File: src/rtl/cpu_memory_pkg.sv
// Shared definitions for the mox125 memory-access stage: pipeline control bit
// positions, datapath widths and the latched-instruction payload.
package cpu_memory_pkg;

  localparam int unsigned PCB_WIDTH     = 6;
  localparam int unsigned PCB_WA        = 0;
  localparam int unsigned PCB_WB        = 1;
  localparam int unsigned PCB_RM        = 2;
  localparam int unsigned PCB_WM        = 3;
  localparam int unsigned REG_IDX_WIDTH = 4;
  localparam int unsigned DATA_WIDTH    = 32;

  // Everything write-back needs from one instruction
  typedef struct packed {
    logic [PCB_WIDTH-1:0]     pcb;
    logic [REG_IDX_WIDTH-1:0] idx0;
    logic [REG_IDX_WIDTH-1:0] idx1;
    logic [DATA_WIDTH-1:0]    r0;
    logic [DATA_WIDTH-1:0]    r1;
  } mem_instr_t;

  function automatic logic is_mem_op(input logic [PCB_WIDTH-1:0] pcb);
    return pcb[PCB_RM] | pcb[PCB_WM];
  endfunction

endpackage

File: src/rtl/cpu_memory_wb_master.sv
// Wishbone classic single-transfer master: IDLE/BUS handshake FSM holding the
// request stable until acknowledge.
module cpu_memory_wb_master
  import cpu_memory_pkg::*;
#(
  parameter int unsigned AW = 32
) (
  input  logic                  clk_i,
  input  logic                  rst_i,
  input  logic                  req,
  input  logic                  we,
  input  logic [AW-1:0]         adr,
  input  logic [DATA_WIDTH-1:0] dat,
  output logic                  done_c,
  output logic [DATA_WIDTH-1:0] rdata_c,
  output logic [AW-1:0]         dwb_adr_o,
  output logic [DATA_WIDTH-1:0] dwb_dat_o,
  input  logic [DATA_WIDTH-1:0] dwb_dat_i,
  output logic                  dwb_we_o,
  output logic                  dwb_cyc_o,
  output logic                  dwb_stb_o,
  output logic [3:0]            dwb_sel_o,
  input  logic                  dwb_ack_i
);

  typedef enum logic {IDLE = 1'b0, BUS = 1'b1} bus_state_e;

  bus_state_e            state, state_n;
  logic                  cyc_n, stb_n, we_n;
  logic [AW-1:0]         adr_n;
  logic [DATA_WIDTH-1:0] dat_n;

  // State and bus output registers
  always_ff @(posedge clk_i or negedge rst_i) begin
    if (!rst_i) begin
      state     <= IDLE;
      dwb_cyc_o <= 1'b0;
      dwb_stb_o <= 1'b0;
      dwb_we_o  <= 1'b0;
      dwb_sel_o <= 4'b0000;
      dwb_adr_o <= '0;
      dwb_dat_o <= '0;
    end else begin
      state     <= state_n;
      dwb_cyc_o <= cyc_n;
      dwb_stb_o <= stb_n;
      dwb_we_o  <= we_n;
      dwb_sel_o <= {4{cyc_n}};
      dwb_adr_o <= adr_n;
      dwb_dat_o <= dat_n;
    end
  end

  // Next state and next bus outputs
  always_comb begin
    state_n = state;
    cyc_n   = dwb_cyc_o;
    stb_n   = dwb_stb_o;
    we_n    = dwb_we_o;
    adr_n   = dwb_adr_o;
    dat_n   = dwb_dat_o;
    done_c  = 1'b0;
    case (state)
      IDLE: begin
        if (req) begin
          state_n = BUS;
          cyc_n   = 1'b1;
          stb_n   = 1'b1;
          we_n    = we;
          adr_n   = adr;
          dat_n   = dat;
        end
      end
      BUS: begin
        if (dwb_ack_i) begin
          state_n = IDLE;
          cyc_n   = 1'b0;
          stb_n   = 1'b0;
          done_c  = 1'b1;
        end
      end
      default: state_n = IDLE;
    endcase
  end

  assign rdata_c = dwb_dat_i;

endmodule

File: src/rtl/cpu_memory.sv
// mox125 memory-access stage: one Wishbone access per load/store, stalls until ack.
// Optional misalignment squash under CPU_MEMORY_ALIGN_CHECK_EN.
module cpu_memory
  import cpu_memory_pkg::*;
#(
  parameter int unsigned DWB_ADDR_WIDTH = 32
) (
  input  logic                      clk_i,
  input  logic                      rst_i,
  input  logic [PCB_WIDTH-1:0]      pipeline_control_bits_i,
  input  logic [REG_IDX_WIDTH-1:0]  register0_write_index_i,
  input  logic [REG_IDX_WIDTH-1:0]  register1_write_index_i,
  input  logic [DATA_WIDTH-1:0]     reg0_result_i,
  input  logic [DATA_WIDTH-1:0]     reg1_result_i,
  input  logic [DATA_WIDTH-1:0]     memory_address_i,
  input  logic [DATA_WIDTH-1:0]     mem_result_i,
  output logic                      register_wea_o,
  output logic                      register_web_o,
  output logic [REG_IDX_WIDTH-1:0]  register0_write_index_o,
  output logic [REG_IDX_WIDTH-1:0]  register1_write_index_o,
  output logic [DATA_WIDTH-1:0]     reg0_result_o,
  output logic [DATA_WIDTH-1:0]     reg1_result_o,
  output logic [PCB_WIDTH-1:0]      pipeline_control_bits_o,
  output logic                      stall_o,
  output logic                      align_error_o,
  output logic [DWB_ADDR_WIDTH-1:0] dwb_adr_o,
  output logic [DATA_WIDTH-1:0]     dwb_dat_o,
  input  logic [DATA_WIDTH-1:0]     dwb_dat_i,
  output logic                      dwb_we_o,
  output logic                      dwb_cyc_o,
  output logic                      dwb_stb_o,
  output logic [3:0]                dwb_sel_o,
  input  logic                      dwb_ack_i
);

  mem_instr_t                instr_in, instr_q;
  logic                      accept_c, mem_op_c, misaligned_c, req_c, done_c;
  logic [DATA_WIDTH-1:0]     rdata_c;
  logic [DWB_ADDR_WIDTH-1:0] bus_adr_c;

  assign instr_in = '{pcb:  pipeline_control_bits_i,
                      idx0: register0_write_index_i,
                      idx1: register1_write_index_i,
                      r0:   reg0_result_i,
                      r1:   reg1_result_i};

  // The stage only listens to execute while no bus cycle is open
  assign accept_c  = ~dwb_cyc_o;
  assign mem_op_c  = is_mem_op(pipeline_control_bits_i);
  assign bus_adr_c = DWB_ADDR_WIDTH'({memory_address_i[DATA_WIDTH-1:2], 2'b00});
  assign req_c     = accept_c & mem_op_c & ~misaligned_c;
  assign stall_o   = dwb_cyc_o;

`ifdef CPU_MEMORY_ALIGN_CHECK_EN
  assign misaligned_c = (memory_address_i[1:0] != 2'b00);

  always_ff @(posedge clk_i or negedge rst_i) begin
    if (!rst_i) align_error_o <= 1'b0;
    else        align_error_o <= accept_c & mem_op_c & misaligned_c;
  end
`else
  logic unused_addr_lsb;
  assign unused_addr_lsb = ^memory_address_i[1:0];
  assign misaligned_c    = 1'b0;
  assign align_error_o   = 1'b0;
`endif

  cpu_memory_wb_master #(.AW(DWB_ADDR_WIDTH)) u_wb_master (
    .clk_i     (clk_i),
    .rst_i     (rst_i),
    .req       (req_c),
    .we        (pipeline_control_bits_i[PCB_WM]),
    .adr       (bus_adr_c),
    .dat       (mem_result_i),
    .done_c    (done_c),
    .rdata_c   (rdata_c),
    .dwb_adr_o (dwb_adr_o),
    .dwb_dat_o (dwb_dat_o),
    .dwb_dat_i (dwb_dat_i),
    .dwb_we_o  (dwb_we_o),
    .dwb_cyc_o (dwb_cyc_o),
    .dwb_stb_o (dwb_stb_o),
    .dwb_sel_o (dwb_sel_o),
    .dwb_ack_i (dwb_ack_i)
  );

  // Write-back outputs: pass-through, bubble while a memory op is in flight, emit on ack
  always_ff @(posedge clk_i or negedge rst_i) begin
    if (!rst_i) begin
      instr_q                 <= '0;
      pipeline_control_bits_o <= '0;
      register_wea_o          <= 1'b0;
      register_web_o          <= 1'b0;
      register0_write_index_o <= '0;
      register1_write_index_o <= '0;
      reg0_result_o           <= '0;
      reg1_result_o           <= '0;
    end else if (accept_c) begin
      register0_write_index_o <= register0_write_index_i;
      register1_write_index_o <= register1_write_index_i;
      reg0_result_o           <= reg0_result_i;
      reg1_result_o           <= reg1_result_i;
      if (mem_op_c) begin
        instr_q                 <= instr_in;
        pipeline_control_bits_o <= '0;
        register_wea_o          <= 1'b0;
        register_web_o          <= 1'b0;
      end else begin
        pipeline_control_bits_o <= pipeline_control_bits_i;
        register_wea_o          <= pipeline_control_bits_i[PCB_WA];
        register_web_o          <= pipeline_control_bits_i[PCB_WB];
      end
    end else if (done_c) begin
      pipeline_control_bits_o <= instr_q.pcb;
      register_wea_o          <= instr_q.pcb[PCB_WA];
      register_web_o          <= instr_q.pcb[PCB_WB];
      register0_write_index_o <= instr_q.idx0;
      register1_write_index_o <= instr_q.idx1;
      reg0_result_o           <= instr_q.pcb[PCB_WM] ? instr_q.r0 : rdata_c;
      reg1_result_o           <= instr_q.r1;
    end
  end

endmodule

File: config.mk
export PLATFORM = ihp-sg13g2
export DESIGN_NAME = cpu_memory
export DESIGN_NICKNAME = d
export VERILOG_FILES = /design/src/rtl/cpu_memory_pkg.sv /design/src/rtl/cpu_memory_wb_master.sv /design/src/rtl/cpu_memory.sv
export SDC_FILE = /design/constraint.sdc
export NUM_CORES = 1
export LEC_CHECK = 0
export BUFFER_PORTS_ARGS = -buffer_cell sg13g2_buf_2
export CAP_MARGIN = 15
export CORE_MARGIN = 20
export CORE_UTILIZATION = 50
export CTS_CLUSTER_SIZE = 4
export DETAILED_ROUTE_END_ITERATION = 7
export GPL_TIMING_DRIVEN = 0
export PLACE_DENSITY = 0.89
export SYNTH_ARGS = -nofsm -noshare
export SYNTH_HDL_FRONTEND = slang
export SYNTH_HIERARCHICAL = 1
export SYNTH_SLANG_ARGS = --single-unit
File: constraint.sdc
create_clock -name clk_i -period 1.6 [get_ports clk_i]
set_input_delay 0.32 -clock clk_i [delete_from_list [all_inputs] [get_ports clk_i]]
set_output_delay 0.32 -clock clk_i [all_outputs]
set_load 0.02 [all_outputs]
==> results of run 1 <==
[state kept, by name, indices dropped and copies added (netlist names)]
signal and count:
instr_q 78, reg1_result_o 32, u_wb_master/dwb_adr_o 32, u_wb_master/dwb_we_o 1, u_wb_master/state 1, register1_write_index_o 4
register0_write_index_o 4, u_wb_master/dwb_sel_o 1, u_wb_master/dwb_dat_o 32, pipeline_control_bits_o 6, reg0_result_o 32
[cells in the final DEF (no fill, tap or decap)]
master / n
tielo: 3
mux2_1: 138
a22oi_1: 36
a21oi_1: 86
nand2_2: 1
buf_8: 30
o21ai_1: 65
inv_2: 1
nor2_1: 43
buf_2: 321
and2_1: 1
mux2_2: 5
dfrbpq_1: 222
buf_16: 65
buf_4: 4
nor2b_1: 41
nor2b_2: 1
inv_1: 5
nor3_2: 1
dfrbpq_2: 1
nor2_2: 2
nand2b_1: 39
buf_1: 127
nand2_1: 2
[path summary, 6_finish.rpt]
check	from	to	slack [ns]
setup / recovery	u_wb_master/dwb_sel_o[0]$_DFFE_PN0P_	u_wb_master/dwb_adr_o[11]$_DFFE_PN0P_	0.08
hold / removal	reg1_result_i[11]	reg1_result_o[11]$_DFFE_PN0P_	0.18
setup reg to reg	u_wb_master/dwb_sel_o[0]$_DFFE_PN0P_	u_wb_master/dwb_adr_o[11]$_DFFE_PN0P_	0.08
hold reg to reg	instr_q[74]$_DFFE_PN0P_	pipeline_control_bits_o[2]$_DFFE_PN0P_	0.29
max in group asynchronous	rst_i	instr_q[8]$_DFFE_PN0P_	0.35
min in group asynchronous	rst_i	u_wb_master/dwb_adr_o[29]$_DFFE_PN0P_	0.46
[power by group through the flow]
stage / clock network, W / registers, W / logic (W)
final: 0.00755 / 0.0123 / 0.00853
after global routing: 0.00779 / 0.0125 / 0.00915
after CTS: 0.00758 / 0.0123 / 0.00852
after detailed placement: 0 / 0.0123 / 0.00833
after global placement: 0 / 0.0123 / 0.00780
after floorplan: 0 / 0.0131 / 0.00428
[area by class of cell]
type | count | area [um2] | area share
repair buffers | 388 | 3510 | 0.146
inverters | 5 | 29.0 | 0.00121
clock buffers | 65 | 2750 | 0.115
tie cells | 3 | 21.8 | 0.000906
plain buffers | 94 | 1280 | 0.0533
flip-flops and latches | 223 | 10900 | 0.455
multi-input cells | 461 | 5490 | 0.229
clock inverters | 1 | 5.44 | 0.000227
[what timing repair did]
action / in CTS / in global routing
gates resized for setup: 28 / 7
setup buffers: 3 / 0
setup endpoints to repair: 102 / 48
[metal layers]
metal   wire (um)  up-vias  GRT usage
Metal2      22900     3610      0.274
Metal5          1        -          0
Metal1          -     3799          -
Metal4       1550        2    0.00475
Metal3      19800      228      0.168
[through the flow]
step / setup slack [ns] / instances / TNS [ns] / utilization / area (um2)
floorplan: 0.324 / 786 / 0 / - / 17700
global placement: -1.60 / 1080 / -339.68 / 0.587 / 20400
detailed placement: -0.935 / 1171 / -56.41 / 0.606 / 21100
CTS: 0.0270 / 1240 / 0 / 0.690 / 24000
global route: 0.000347 / 1240 / 0 / 0.691 / 24000
finish: 0.0844 / 1240 / 0 / 0.691 / 24000
[cells by family after synthesis]
group / count (synthesis)
simple gates: 131
other cells: 1
mux: 143
compound gates: 187
buf+inv: 99
flops: 223
[critical path: stages, from the launching register on]
cell      delay, ns
dfrbpq_2       0.19
buf_4          0.10
buf_8          0.09
nor2_2         0.07
buf_8          0.08
buf_8          0.07
buf_8          0.08
nor2b_2        0.19
buf_16         0.12
buf_16         0.08
buf_16         0.07
buf_8          0.08
mux2_1         0.17
[Yosys cell counts (all sizes together)]
library cell  number
mux2             143
inv                5
tielo              1
nor2b             42
a21oi             86
nand2              3
nand2b            39
nor3               1
and2               1
a22oi             36
dfrbpq           223
nor2              45
o21ai             65
buf               94
==> results.py, run 1 <==
metrics = {
    "run_status": {
        "status": "finished clean",
    },
    "drt": {
        "drc": 0,
        "via_per_inst": 6.16,
        "dr.pass1.iters": 4,
        "first_iter_violations": 369,
        "routed_wl_mm": 44.2,
        "post_drt_wl_per_cell_um": 35.7,
        "ant_nets": 0,
        "num_vias": 7639,
    },
    "logic_synthesis": {
        "synth_top_area_share": 0.616,
        "syn_avg_cell_area_um2": 22.6,
        "syn_inst": 784,
        "synth_area_leaders": "dfrbpq_1 (62%), mux2_1 (14%), a21oi_1 (4.4%), o21ai_1 (3.3%), a22oi_1 (2.2%)",
        "synthMuxAreaShare": 0.147,
        "synth_cell_type_count": 23,
        "ys.warnings.count": 4,
        "netlist_area_um2": 17700,
        "synth-simple-area-share": 0.0633,
        "synth_compound_area_frac": 0.0993,
        "yosys.area.top_type": "dfrbpq_1",
        "synthXorXnorAreaFrac": 0,
        "synth_comb_area_leader": "multiplexers",
        "ys_seq_area_frac": 0.616,
        "ys_ff_latch": 223,
    },
    "die": {
        "io_pins": 330,
        "rows": 49,
        "start_util": 0.510,
        "core_um2": 34800,
        "dieWidth_um": 228,
        "die_area_um2": 52100,
        "die_y_um": 228,
        "tap_cells": 0,
    },
    "worst_hold_path": {
        "hold-path-cell-count": 3,
        "hp-class": "in2reg",
    },
    "clock_tree": {
        "tritoncts": "done",
        "cts_buffers": 65,
        "root_buffer": "buf_8",
        "ctsHtreeMaxLevel": 3,
        "cts_sinks": 223,
        "clk_pin_slew_ns": 0.02,
        "hold_buffers": 0,
        "clkLatencyLatePin_ns": 0.32,
        "clockBufferDepth": 3,
    },
    "grt": {
        "grt_pass1_wl_mm": 63.8,
        "grt_max_degree": 9,
        "track_usage": 0.109,
        "grt_pass1_vias": 8019,
        "overflow": 0,
        "antenna_found_initial": 0,
    },
    "sta": {
        "max_freq_ghz": 0.660,
        "setup-violations-final": 0,
        "slew_headroom": 0.878,
        "whs_ns": 0.179,
        "fin_worst_skew_ns": 0.00788,
        "post-route-min-period_ns": 1.52,
        "period_share": 0.947,
        "drv_slew": 0,
        "drv_fanout": 0,
        "rsz0062_at_grt": "false",
        "hold_viol_final": 0,
        "worst_slew_pin_slew_ns": 0.306,
    },
    "layout": {
        "syn2layout_area_growth_pct": 35.5,
        "diodes": 0,
        "fillers": 1453,
        "nNetsFinal": 1418,
        "layout-drive-gt1-share": 0.348,
    },
    "pwr": {
        "p_leak_nw": 922,
        "power.density_nw_per_um2": 1180,
        "p_sw_frac": 0.257,
        "combPwrFrac": 0.300,
        "pwr-share-clk": 0.266,
        "intPower_w": 0.0211,
        "ir_drop_mv": 18.7,
        "power.total_w": 0.0284,
        "seqPwrFrac": 0.434,
        "power.switching_w": 0.00731,
    },
    "placed_design": {
        "io_buffers": 294,
        "place_hpwl_mm": 33.9,
        "finalWeightedCongestion": 0.613,
    },
    "worst_setup_path": {
        "worst_ep_arrival_time_ns": 1.72,
        "cp-start-kind": "register",
        "r2r_cells": 12,
        "critPathMaxFanout": 8,
        "cp-end-kind": "register",
        "crit_type": "reg2reg",
        "cp.required_ns": 1.80,
    },
    "flow_run": {
        "maxCapViolations": 0,
    },
}
Power figures use the tool's default switching activity.
==> inputs of run 2 (changes only) <==
--- a/config.mk
+++ b/config.mk
@@ -9,11 +9,11 @@
 export CAP_MARGIN = 15
 export CORE_MARGIN = 20
 export CORE_UTILIZATION = 50
+export CTS_CLUSTER_DIAMETER = 100
 export CTS_CLUSTER_SIZE = 4
 export DETAILED_ROUTE_END_ITERATION = 7
 export GPL_TIMING_DRIVEN = 0
 export PLACE_DENSITY = 0.89
 export SYNTH_ARGS = -nofsm -noshare
 export SYNTH_HDL_FRONTEND = slang
-export SYNTH_HIERARCHICAL = 1
 export SYNTH_SLANG_ARGS = --single-unit
==> constraint.sdc (replaced) <==
create_clock -name clk_i -period 1.75 [get_ports clk_i]
set_input_delay 0.35 -clock clk_i [delete_from_list [all_inputs] [get_ports clk_i]]
set_output_delay 0.35 -clock clk_i [all_outputs]
set_load 0.02 [all_outputs]
==> run 2 against run 1 <==
  * Core utilization is essentially flat
  * Count of clock-buffer cells in the layout is the same
  * Synthesized cell count shrank 12%
  * Via count shrank 6.7%
  * Largest power group unchanged
  * Critical endpoint is now u_wb_master.dwb_dat_o[2]$_DFFE_PN0P_
  * Final cell count shrank 6.0%
  * First-iteration DRC count shrank 23%
  * Total power shrank 9.2%
  * Combinational power shrank 10%
==> results.py, run 2 <==
metrics = {
    "layout": {
        "diodes": 0,
        "largest_reg_flops": 78,
        "layout-drive-gt1-share": 0.373,
        "fin_area_um2": 24100,
        "syn2layout_area_growth_pct": 35.5,
        "regArea_um2": 10800,
        "final_cell_mix": "buf_2 (335), mux2_1 (253), dfrbpq_1 (221)",
        "final_common_cell": "buf_2",
        "multi_input_area_um2": 5890,
        "nNetsFinal": 1343,
        "top_register": "instr_q",
        "fillers": 1433,
    },
    "logic_synthesis": {
        "synth_top_area_share": 0.609,
        "ys.warnings.count": 1,
        "yosysMostFrequentCell": "mux2_1",
        "ys_seq_area_frac": 0.609,
        "yosys.area.top_type": "dfrbpq_1",
        "netlist_area_um2": 17800,
        "ys.flop_type": "dfrbpq_1",
        "syn_inst": 693,
        "synth_area_leaders": "dfrbpq_1 (61%), mux2_1 (26%), o21ai_1 (3.4%), buf_8 (2.1%), buf_16 (1.8%)",
        "ys_ff_latch": 221,
        "netlist_top_cells_count": "mux2_1 (253), dfrbpq_1 (221), o21ai_1 (66)",
        "synth_cell_type_count": 19,
        "syn_avg_cell_area_um2": 25.6,
    },
    "pwr": {
        "power.density_nw_per_um2": 1070,
        "power.switching_w": 0.00640,
        "intPower_w": 0.0194,
        "p_leak_nw": 925,
        "pwr-share-clk": 0.268,
        "ir_drop_mv": 15.5,
        "seqPwrFrac": 0.436,
        "p_sw_frac": 0.248,
        "combPwrFrac": 0.296,
    },
    "grt": {
        "grt_max_degree": 9,
        "track_usage": 0.106,
        "grt_pass1_vias": 7628,
        "overflow": 0,
        "grt_pass1_wl_mm": 61.9,
        "antenna_found_initial": 0,
    },
    "die": {
        "dieWidth_um": 229,
        "start_util": 0.510,
        "io_pins": 330,
        "die_area_um2": 52200,
        "tap_cells": 0,
        "rows": 49,
        "core_um2": 34900,
        "die_y_um": 229,
    },
    "sta": {
        "max_freq_ghz": 0.632,
        "slew_headroom": 0.861,
        "drv_slew": 0,
        "drv_fanout": 0,
        "hold_viol_final": 0,
        "setup_tns_ns": 0,
        "post-route-min-period_ns": 1.58,
        "fin_worst_skew_ns": 0.00895,
        "setup-violations-final": 0,
        "rsz0062_at_grt": "false",
        "worst_slew_pin_slew_ns": 0.347,
        "period_share": 0.904,
    },
    "clock_tree": {
        "clkLatencyLatePin_ns": 0.32,
        "clockBufferDepth": 3,
        "tritoncts": "done",
        "cts_sinks": 221,
        "cts_buffers": 65,
        "postCtsSetupRepairBufs": 0,
        "root_buffer": "buf_8",
        "hold_buffers": 0,
        "ctsHtreeMaxLevel": 3,
        "clk_pin_slew_ns": 0.02,
        "cts-resized-gates": 1,
    },
    "worst_setup_path": {
        "path_delay_family": "buffers and inverters",
        "crit_chain": "buf_1 -> or3_1 -> buf_4 -> buf_16 -> buf_2 -> buf_16 -> buf_1 -> mux2_1",
        "worst_ep_arrival_time_ns": 1.78,
        "crit_type": "reg2reg",
        "critPathMaxFanout": 8,
        "cp-end-kind": "register",
        "crit_start": "u_wb_master.dwb_stb_o$_DFFE_PN0P_",
        "path_buf_inv": 6,
        "slowest_stage": "buf_2",
        "cp-start-kind": "register",
        "worstReg2RegStart": "u_wb_master.dwb_stb_o$_DFFE_PN0P_",
        "cp.required_ns": 1.94,
        "slowest_delay_ns": 0.23,
    },
    "worst_hold_path": {
        "worstHoldStart": "dwb_ack_i",
        "hp-class": "in2reg",
    },
    "drt": {
        "post_drt_wl_per_cell_um": 36.7,
        "first_iter_violations": 284,
        "via_per_inst": 6.11,
        "routed_wl_mm": 42.8,
        "ant_nets": 0,
        "dr.pass1.iters": 4,
        "num_vias": 7124,
        "drc": 0,
    },
    "run_status": {
        "status": "finished clean",
    },
    "placed_design": {
        "io_buffers": 324,
        "placed_area_um2": 21300,
        "finalWeightedCongestion": 0.610,
        "place_hpwl_mm": 33.1,
    },
    "flow_run": {
        "maxCapViolations": 0,
    },
}
[run 2: changes by cell type after synthesis, moves of 9 or more]
cell	previous run	this run
nand2b_1	39	0
a22oi_1	36	0
nand2_1	2	41
a21oi_1	86	2
nor2_1	43	33
nand3_1	0	12
buf_1	50	16
buf_2	19	10
nor2b_1	41	0
mux2_1	138	253
[run 2: kinds of logic (layout without fill, tap and decap cells)]
| group | count (synthesis) | after routing | share of synthesized area |
|---|---|---|---|
| compound gates | 68 | 68 | 0.0347 |
| buf+inv | 60 | 531 | 0.0588 |
| flops | 221 | 221 | 0.609 |
| mux | 253 | 253 | 0.258 |
| other cells | 1 | 3 | 0.000408 |
| simple gates | 90 | 90 | 0.0387 |
[run 2: cell type report]
| cell class | count | area share |
|---|---|---|
| sequential | 221 | 0.450 |
| multi-input combinational | 411 | 0.245 |
| timing repair buffer | 404 | 0.146 |
| clock buffer | 65 | 0.114 |
| buffer | 58 | 0.0429 |
| tie | 3 | 0.000904 |
| clock inverter | 2 | 0.000528 |
| inverter | 2 | 0.000528 |
[run 2: routing by layer]
metal / part of all wire / wire length, um / global-route usage
Metal2: 0.54 / 23400 / 0.273
Metal3: 0.43 / 18500 / 0.162
Metal4: 0.023 / 989 / 0.00186
Metal5: 0 / 0 / 0
[run 2: per-stage QoR]
| step | power, W | hold slack (ns) | setup WS [ns] | util | instances |
|---|---|---|---|---|---|
| final | 0.0258 | 0.186 | 0.167 | 0.691 | 1166 |
| after CTS | 0.0259 | 0.177 | 0.156 | 0.691 | 1166 |
| after global routing | 0.0267 | 0.175 | 0.0803 | 0.691 | 1166 |
| after global placement | 0.0185 | 0.286 | -1.50 | 0.595 | 1019 |
| after floorplan | 0.0161 | 0.273 | 0.747 | - | 695 |
| after detailed placement | 0.0189 | 0.299 | -0.176 | 0.611 | 1099 |
[run 2: power groups by stage]
stage               registers [W]  clock network [W]  logic, W
floorplan                  0.0120                  0   0.00409
global placement           0.0112                  0   0.00724
detailed placement         0.0112                  0   0.00766
CTS                        0.0113            0.00692   0.00769
global route               0.0114            0.00715   0.00814
finish                     0.0113            0.00691   0.00764
[run 2: final timing paths]
check                                                    endpoint  slack, ns  depth (start not counted)
max                          u_wb_master.dwb_dat_o[2]$_DFFE_PN0P_       0.17                          8
min                                   u_wb_master.state$_DFF_PN0_       0.19                          2
max reg2reg                  u_wb_master.dwb_dat_o[2]$_DFFE_PN0P_       0.17                          8
min reg2reg                pipeline_control_bits_o[3]$_DFFE_PN0P_       0.30                          2
max in group asynchronous   u_wb_master.dwb_dat_o[27]$_DFFE_PN0P_       0.40                          6
min in group asynchronous                 instr_q[53]$_DFFE_PN0P_       0.50                          3
[run 2: worst register-to-register path: cells and delay by family, from the launching register on]
kind / cells / stage delay (ns)
muxes: 1 / 0.22
buffers and inverters: 6 / 0.92
and+or+nand+nor: 1 / 0.13
DFF: 1 / 0.19
==> inputs of run 3 (changes only) <==
--- a/config.mk
+++ b/config.mk
@@ -14,6 +14,7 @@
 export DETAILED_ROUTE_END_ITERATION = 7
 export GPL_TIMING_DRIVEN = 0
 export PLACE_DENSITY = 0.89
+export REMOVE_ABC_BUFFERS = 1
 export SYNTH_ARGS = -nofsm -noshare
 export SYNTH_HDL_FRONTEND = slang
 export SYNTH_SLANG_ARGS = --single-unit
==> run 3 against run 2 <==
  * Final cell count is 2.4% lower
  * Die area stayed put
  * Critical path type unchanged
  * Sequential share of layout area is 1.5 points higher
  * Hold slack worse by 0.0051 ns
  * Total power is 2.4% lower
  * Core utilization is 2.2 points lower
  * Final area is 3.2% lower
  * Critical path depth is 1 higher
==> results.py, run 3 (synthesis gave the netlist of run 2 again) <==
metrics = {
    "layout": {
        "fin_area_um2": 23300,
        "nNetsFinal": 1315,
        "final_util": 0.669,
        "final_common_cell": "buf_2",
        "top_register": "instr_q",
        "layout-drive-gt1-share": 0.358,
        "syn2layout_area_growth_pct": 31.1,
        "largest_reg_flops": 78,
        "fillers": 1451,
        "instances_no_fill": 1138,
        "diodes": 0,
        "final_cell_mix": "buf_2 (336), mux2_1 (253), dfrbpq_1 (221)",
    },
    "worst_setup_path": {
        "crit_top_cell": "buf_2",
        "cp-end-kind": "register",
        "cp-start-kind": "register",
        "cp.required_ns": 1.94,
        "critPathMaxFanout": 8,
        "crit_type": "reg2reg",
        "worst_ep_arrival_time_ns": 1.80,
        "slowest_stage": "mux2_1",
        "crit_chain": "buf_1 -> buf_2 -> buf_2 -> or3_1 -> buf_1 -> buf_2 -> buf_2 -> buf_2 -> mux2_1",
        "slowest_delay_ns": 0.20,
    },
    "placed_design": {
        "place_hpwl_mm": 32.8,
        "placed_area_um2": 20500,
        "finalWeightedCongestion": 0.576,
        "dpl.cell_count": 1071,
        "io_buffers": 324,
    },
    "sta": {
        "fin_worst_skew_ns": 0.00834,
        "drv_slew": 0,
        "drv_fanout": 0,
        "max_freq_ghz": 0.622,
        "worst_slew_pin_slew_ns": 0.302,
        "post-route-min-period_ns": 1.61,
        "slew_headroom": 0.880,
        "setup-violations-final": 0,
        "hold_viol_final": 0,
        "period_share": 0.919,
        "rsz0062_at_grt": "false",
    },
    "grt": {
        "grt_pass1_wl_mm": 61.9,
        "antenna_found_initial": 0,
        "grt_pass1_vias": 7679,
        "grt_max_degree": 9,
        "track_usage": 0.106,
        "overflow": 0,
    },
    "drt": {
        "routed_wl_mm": 43.0,
        "drc": 0,
        "dr.pass1.iters": 4,
        "via_per_inst": 6.14,
        "ant_nets": 0,
        "first_iter_violations": 380,
        "post_drt_wl_per_cell_um": 37.8,
        "num_vias": 6986,
    },
    "die": {
        "rows": 49,
        "die_y_um": 229,
        "core_um2": 34900,
        "dieWidth_um": 229,
        "io_pins": 330,
        "tap_cells": 0,
        "start_util": 0.510,
        "die_area_um2": 52200,
    },
    "pwr": {
        "ir_drop_mv": 12.3,
        "power.density_nw_per_um2": 1080,
        "p_leak_nw": 962,
    },
    "clock_tree": {
        "clk_pin_slew_ns": 0.02,
        "clockBufferDepth": 3,
        "cts_sinks": 221,
        "postCtsSetupRepairBufs": 0,
        "cts_buffers": 65,
        "tritoncts": "done",
        "ctsHtreeMaxLevel": 3,
        "root_buffer": "buf_8",
        "clkLatencyLatePin_ns": 0.32,
    },
    "flow_run": {
        "maxCapViolations": 0,
    },
    "worst_hold_path": {
        "hp-class": "in2reg",
    },
    "run_status": {
        "status": "finished clean",
    },
}
## run 3: metrics by stage
| stage | hold WS, ns | total power, W | TNS [ns] | worst slack, ns |
|---|---|---|---|---|
| floorplan | 0.273 | 0.0161 | -372.81 | -2.93 |
| global placement | 0.283 | 0.0183 | -939.93 | -4.72 |
| detailed placement | 0.302 | 0.0182 | -6.17 | -0.342 |
| CTS | 0.162 | 0.0253 | 0 | 0.00806 |
| global route | 0.164 | 0.0261 | 0 | 0.0115 |
| finish | 0.181 | 0.0252 | 0 | 0.142 |
## run 3: worst max-delay path: cells and delay by family (launching register included)
family / cells / cell delay, ns
buffers and inverters: 7 / 1.00
flip-flops: 1 / 0.16
multiplexers: 1 / 0.20
AND/OR/NAND/NOR: 1 / 0.12
## run 3: final cells by class
cell class              count  area [um2]  share of cell area
clock buffers              65        2750               0.118
clock inverters             2        12.7            0.000545
inverters                   2        12.7            0.000545
multi-input cells         411        5890               0.253
flip-flops and latches    221       10800               0.465
tie cells                   3        21.8            0.000934
repair buffers            434        3780               0.162
## run 3: path summary, 6_finish.rpt
kind,startpoint,end,slack [ns],cells past startpoint
worst min register to register,pipeline_control_bits_o[3]$_DFFE_PN0P_,pipeline_control_bits_o[3]$_DFFE_PN0P_,0.31,2
min in group asynchronous,rst_i,register1_write_index_o[1]$_DFFE_PN0P_,0.55,3
worst max-delay path,u_wb_master.dwb_stb_o$_DFFE_PN0P_,u_wb_master.dwb_adr_o[15]$_DFFE_PN0P_,0.14,9
worst max register to register,u_wb_master.dwb_stb_o$_DFFE_PN0P_,u_wb_master.dwb_adr_o[15]$_DFFE_PN0P_,0.14,9
worst min-delay path,dwb_ack_i,u_wb_master.state$_DFF_PN0_,0.18,2
max in group asynchronous,rst_i,reg0_result_o[24]$_DFFE_PN0P_,0.28,6
## run 3: timing repair
action / in CTS / in global routing
gates resized for setup: 8 / 10
endpoints found under the setup margin: 51 / 83
hold buffers: 0 / 0
cloned: 0 / 0
## run 3: power breakdown
part,internal [W],total [W],switching [W]
clock,0.00498,0.00689,0.00191
combinational,0.00355,0.00707,0.00351
sequential,0.0104,0.0112,0.000878
## run 3: layer usage
layer	part of all wire	wire length, um	global-route usage	vias up
Metal1	-	-	-	3496
Metal2	0.56	24100	0.276	3365
Metal3	0.41	17800	0.156	125
Metal4	0.027	1170	0.00449	0
Metal5	0	0	0	-
